### config.mk
export PLATFORM = ihp-sg13g2
export DESIGN_NAME = regfile_sb
export DESIGN_NICKNAME = d
export VERILOG_FILES = /design/src/rtl/regfile_pkg.sv /design/src/rtl/regfile_scoreboard.sv /design/src/rtl/regfile_sb.sv
export SDC_FILE = /design/constraint.sdc
export NUM_CORES = 2
export LEC_CHECK = 0
export BUFFER_PORTS_ARGS = -buffer_cell sg13g2_buf_2
export CAP_MARGIN = 20
export CORE_ASPECT_RATIO = 2
export CORE_MARGIN = 25
export CORE_UTILIZATION = 45
export DETAILED_ROUTE_END_ITERATION = 8
export GPL_ROUTABILITY_DRIVEN = 1
export GPL_TIMING_DRIVEN = 0
export SYNTH_ARGS = -nofsm -noshare
export SYNTH_HDL_FRONTEND = slang
export SYNTH_HIERARCHICAL = 1
export SYNTH_SLANG_ARGS = --single-unit
### constraint.sdc
create_clock -name clk -period 26.8 [get_ports clk]
set_input_delay 2.68 -clock clk [delete_from_list [all_inputs] [get_ports clk]]
set_output_delay 2.68 -clock clk [all_outputs]
set_load 0.02 [all_outputs]
### src/rtl/regfile_pkg.sv
// Shared definitions for the register file: sweep FSM encoding and default widths.
// Pure declarations, no logic.
package regfile_pkg;

  localparam int DATA_W_DEF = 32;
  localparam int ADDR_W_DEF = 5;

  typedef enum logic [1:0] {
    ST_IDLE  = 2'd0,
    ST_SWEEP = 2'd1,
    ST_DONE  = 2'd2
  } sweep_state_e;

endpackage

### src/rtl/regfile_scoreboard.sv
// Busy-bit scoreboard: one pending-write flag per register, updated on clk rise.
// Lookups are combinational; no backpressure, set/clear are sampled every cycle when enabled.
module regfile_scoreboard #(
  parameter int ADDR_W   = 5,
  parameter bit ZERO_REG = 1'b1,
  parameter bit BYPASS   = 1'b1
) (
  input  logic              clk,
  input  logic              reset,
  input  logic              en_i,
  input  logic              flush_i,
  input  logic              set_vld_i,
  input  logic [ADDR_W-1:0] set_addr_i,
  input  logic              clr_vld_i,
  input  logic [ADDR_W-1:0] clr_addr_i,
  input  logic [ADDR_W-1:0] rd_addr1_i,
  input  logic [ADDR_W-1:0] rd_addr2_i,
  output logic              busy1_o,
  output logic              busy2_o
);

  localparam int DEPTH = 1 << ADDR_W;

  logic [DEPTH-1:0] busy_q;
  logic [DEPTH-1:0] busy_d;

  // Set is applied after clear so a same-address issue (newer producer) wins.
  always_comb begin
    busy_d = busy_q;
    if (flush_i) begin
      busy_d = '0;
    end else if (en_i) begin
      if (clr_vld_i) busy_d[clr_addr_i] = 1'b0;
      if (set_vld_i && !(ZERO_REG && set_addr_i == '0)) busy_d[set_addr_i] = 1'b1;
    end
  end

  always_ff @(posedge clk or posedge reset) begin
    if (reset) busy_q <= '0;
    else       busy_q <= busy_d;
  end

  always_comb begin
    busy1_o = busy_q[rd_addr1_i];
    busy2_o = busy_q[rd_addr2_i];
    if (BYPASS && clr_vld_i && clr_addr_i == rd_addr1_i) busy1_o = 1'b0;
    if (BYPASS && clr_vld_i && clr_addr_i == rd_addr2_i) busy2_o = 1'b0;
    if (ZERO_REG && rd_addr1_i == '0) busy1_o = 1'b0;
    if (ZERO_REG && rd_addr2_i == '0) busy2_o = 1'b0;
  end

endmodule

### src/rtl/regfile_sb.sv
// Register file, 2 async read / 1 sync write, with write bypass, busy scoreboard and clear sweep.
// Reads are combinational; a clear sweep takes DEPTH cycles during which writes and issues are dropped.
module regfile_sb
  import regfile_pkg::*;
#(
  parameter int DATA_W   = DATA_W_DEF,
  parameter int ADDR_W   = ADDR_W_DEF,
  parameter bit ZERO_REG = 1'b1,
  parameter bit BYPASS   = 1'b1
) (
  input  logic              clk,
  input  logic              reset,
  input  logic              regWrite,
  input  logic [ADDR_W-1:0] writeAddr,
  input  logic [DATA_W-1:0] writeData,
  input  logic [ADDR_W-1:0] readAddr1,
  input  logic [ADDR_W-1:0] readAddr2,
  output logic [DATA_W-1:0] readData1,
  output logic [DATA_W-1:0] readData2,
  input  logic              issueValid,
  input  logic [ADDR_W-1:0] issueAddr,
  output logic              busy1,
  output logic              busy2,
  input  logic              clearReq,
  output logic              clearBusy,
  output logic              clearDone
);

  localparam int DEPTH = 1 << ADDR_W;
  localparam logic [ADDR_W-1:0] LAST_IDX = {ADDR_W{1'b1}};

  sweep_state_e      state_q, state_d;
  logic [ADDR_W-1:0] cnt_q, cnt_d;
  logic              flush;
  logic              sweeping;
  logic              wr_en;

  logic [DATA_W-1:0] mem_q [DEPTH];

  assign sweeping  = (state_q == ST_SWEEP);
  assign clearBusy = sweeping;
  assign clearDone = (state_q == ST_DONE);
  assign wr_en     = regWrite && !sweeping && !(ZERO_REG && writeAddr == '0);

  always_comb begin
    state_d = state_q;
    cnt_d   = cnt_q;
    flush   = 1'b0;
    case (state_q)
      ST_IDLE: begin
        if (clearReq) begin
          state_d = ST_SWEEP;
          cnt_d   = '0;
          flush   = 1'b1;
        end
      end
      ST_SWEEP: begin
        cnt_d = cnt_q + 1'b1;
        if (cnt_q == LAST_IDX) state_d = ST_DONE;
      end
      ST_DONE: state_d = ST_IDLE;
      default: state_d = ST_IDLE;
    endcase
  end

  always_ff @(posedge clk or posedge reset) begin
    if (reset) begin
      state_q <= ST_IDLE;
      cnt_q   <= '0;
    end else begin
      state_q <= state_d;
      cnt_q   <= cnt_d;
    end
  end

  // The sweep owns the write port while active; writeback is dropped, not stalled.
  always_ff @(posedge clk or posedge reset) begin
    if (reset) begin
      for (int i = 0; i < DEPTH; i++) mem_q[i] <= '0;
    end else if (sweeping) begin
      mem_q[cnt_q] <= '0;
    end else if (wr_en) begin
      mem_q[writeAddr] <= writeData;
    end
  end

  always_comb begin
    readData1 = mem_q[readAddr1];
    readData2 = mem_q[readAddr2];
    if (BYPASS && regWrite && !sweeping && writeAddr == readAddr1) readData1 = writeData;
    if (BYPASS && regWrite && !sweeping && writeAddr == readAddr2) readData2 = writeData;
    if (ZERO_REG && readAddr1 == '0) readData1 = '0;
    if (ZERO_REG && readAddr2 == '0) readData2 = '0;
  end

  regfile_scoreboard #(
    .ADDR_W  (ADDR_W),
    .ZERO_REG(ZERO_REG),
    .BYPASS  (BYPASS)
  ) u_sb (
    .clk       (clk),
    .reset     (reset),
    .en_i      (!sweeping),
    .flush_i   (flush),
    .set_vld_i (issueValid),
    .set_addr_i(issueAddr),
    .clr_vld_i (regWrite),
    .clr_addr_i(writeAddr),
    .rd_addr1_i(readAddr1),
    .rd_addr2_i(readAddr2),
    .busy1_o   (busy1),
    .busy2_o   (busy2)
  );

endmodule

==> metrics.txt <==
outcome finished, violations left; failing checks fanout limit; Final setup viols 0; Synth top area share 47.69%; Slew headroom 57.78%; cell area after synthesis 109100 sq um; share of cells above drive strength 1 12.73%; wire per inst 80.86 um; cts bufs inserted 182; RSZ-0062 raised after global routing false; DP HPWL 429.8 mm; CTS max path bufs 4; largest area contributor in the netlist dfrbpq_1; Arr. time, crit path 6.78 ns; worst slew pin tran 1.059 ns; Register Area 52030 sq um; syn nets 5658; Final Hold Viols 0; Residual DRC 0; Syn Area/Cell 19.48 sq um; critical path type input pin to output port; Synth top cells by count dfrbpq_1, o21ai_1, nand2_1; Min-Delay Path Class flip-flop to flip-flop; chip width 398.2 um; GRT Total Usage 22.31%; CP Capture Type output port; Final nets 6614; Die Ht 746.4 um; synthesis-to-finish area growth 13.11%; Reg2Reg Depth 14; Tmin final 9.456 ns; Gate Count Post-Synth 5601; ys flop type dfrbpq_1; final setup TNS 0 ns; ranking of synthesized cells by area dfrbpq_1, mux4_1, o21ai_1, nand2_1, a22oi_1; worst skew pair latency 0.45 ns; pwr/cell area 42.20 nW/um^2; GRT Residual Overflow 0; fin crit share 35.28%; CTS sink cnt 1062; CP Max Fanout 8; multi-input logic area 46260 sq um; Die ar. 297200 sq um; first-pass GRT wire length 664.7 mm; dpl cell area 114900 sq um; Final Routed Wirelength 530.8 mm; max-fanout violation count 3; Core ar. 240400 sq um; P_leak 8149 nW; IO Port Bufs 86; initial detailed-routing violation count 11760; # hold bufs at CTS 0; count leader, synth dfrbpq_1; Initial Util 45.39%; cts repair resizes 0; Via Count 63840; max-cap violations 0; CTS HTree Levels 5; TritonRoute pass-1 iters 9; vias in the first global route 54540; critical path data required time 24.12 ns; io pins 125; Final ANT Viol Nets 0; Root Buffer buf_16; Peak VDD IR 1.650 mV; Tapcells 0; pins over their slew limit 0; Fmax 105.8 MHz; Layout fillers 13000; CTS tree built; Tot Pwr 5.208 mW; Post-CTS Setup Bufs 0; Rows 183; routed vias/inst 9.724; largest net degree at the start of global routing 17; Placer Congestion 0.7232; Post-Route Skew 0.01508 ns; initial antenna violation count 8; Clk pin slew, worst setup/hold paths 0.02 ns; sequential cell area fraction in the yosys report 47.69%; worst hold path stage count 1; Ys Warns 4; Yosys reg bits 1062; Startpoint Class input pin; Yosys cell types 42; final instance area 123400 sq um
==> state kept, by name (all words and copies together) (netlist names) <==
register,cells
mem_q,1024
u_sb/busy_q,31
cnt_q,5
state_q,2
==> through the flow <==
stage	worst slack (ns)	util, %	hold WS (ns)	std cells
after global placement	-0.6789	45.71	0.2768	5687
after detailed placement	17.72	47.78	0.2801	6372
after global routing	17.60	51.33	0.3021	6563
after CTS	17.72	51.32	0.2877	6560
final	17.34	51.34	0.2902	6565
after floorplan	6.653	-	0.2644	5601
==> cell usage in the layout (no fill, tap or decap), drive strengths merged, types with 24 or more instances in the layout <==
cell and n:
mux4 504, mux2 71, nand2 784, a221oi 31
nand2b 82, a21oi 94, nor2 229, dfrbpq 1062
nor4 54, inv 387, nand3 33, and2 24
o21ai 877, a22oi 421, nor2b 89, buf 1659
nor3 74
==> path summary, 6_finish.rpt <==
path,end,from,slack [ns]
worst min register to register,mem_q[1018],mem_q[1018],0.29
min in group asynchronous,u_sb/busy_q[12],reset,2.77
max in group asynchronous,mem_q[423],reset,22.44
worst min-delay path,mem_q[1018],mem_q[1018],0.29
worst max register to register,mem_q[531],state_q[0],24.08
worst max-delay path,readData2[17],readAddr2[0],17.34
==> metal layers <==
layer	wire [um]	global-route usage, %	up-vias	part of all wire [%]
Metal1	-	-	23260	-
Metal2	182300	44.44	30450	34
Metal3	175600	27.25	7768	33
Metal4	156400	20.44	2362	29
Metal5	16490	0.8013	-	3.1
==> kinds of logic (layout without fill, tap and decap cells) <==
| family | Yosys count | count (layout) | synth area share (%) |
|---|---|---|---|
| flops | 1062 | 1062 | 47.69 |
| xor+xnor | 20 | 20 | 0.2661 |
| buf+inv | 1086 | 2046 | 9.913 |
| other cells | 0 | 4 | 0 |
| simple gates | 1427 | 1427 | 10.54 |
| mux | 575 | 575 | 18.79 |
| compound gates | 1431 | 1431 | 12.80 |
==> critical path: stages <==
cell     delay [ns]
buf_2          0.12
buf_8          0.13
buf_8          0.10
buf_1          0.58
buf_4          0.37
buf_1          0.69
buf_4          0.38
buf_1          0.54
nor4_2         0.44
o21ai_1        0.46
buf_2          0.21
==> where the power goes <==
part | switching (mW) | total, mW | internal, mW
Sequential | 0.134 | 2.63 | 2.49
Combinational | 0.620 | 1.01 | 0.389
Clock | 0.548 | 1.57 | 1.02
Total | 1.30 | 5.21 | 3.90
==> area by class of cell <==
cell class	instances	share of cell area, %
Sequential cell	1062	42.16
Multi-Input combinational cell	3453	37.49
Buffer	700	7.031
Clock buffer	187	6.874
Timing Repair Buffer	772	4.693
Inverter	386	1.732
Antenna cell	4	0.01764
Clock inverter	1	0.005881
No activity file was read; power rests on OpenSTA's default activity.
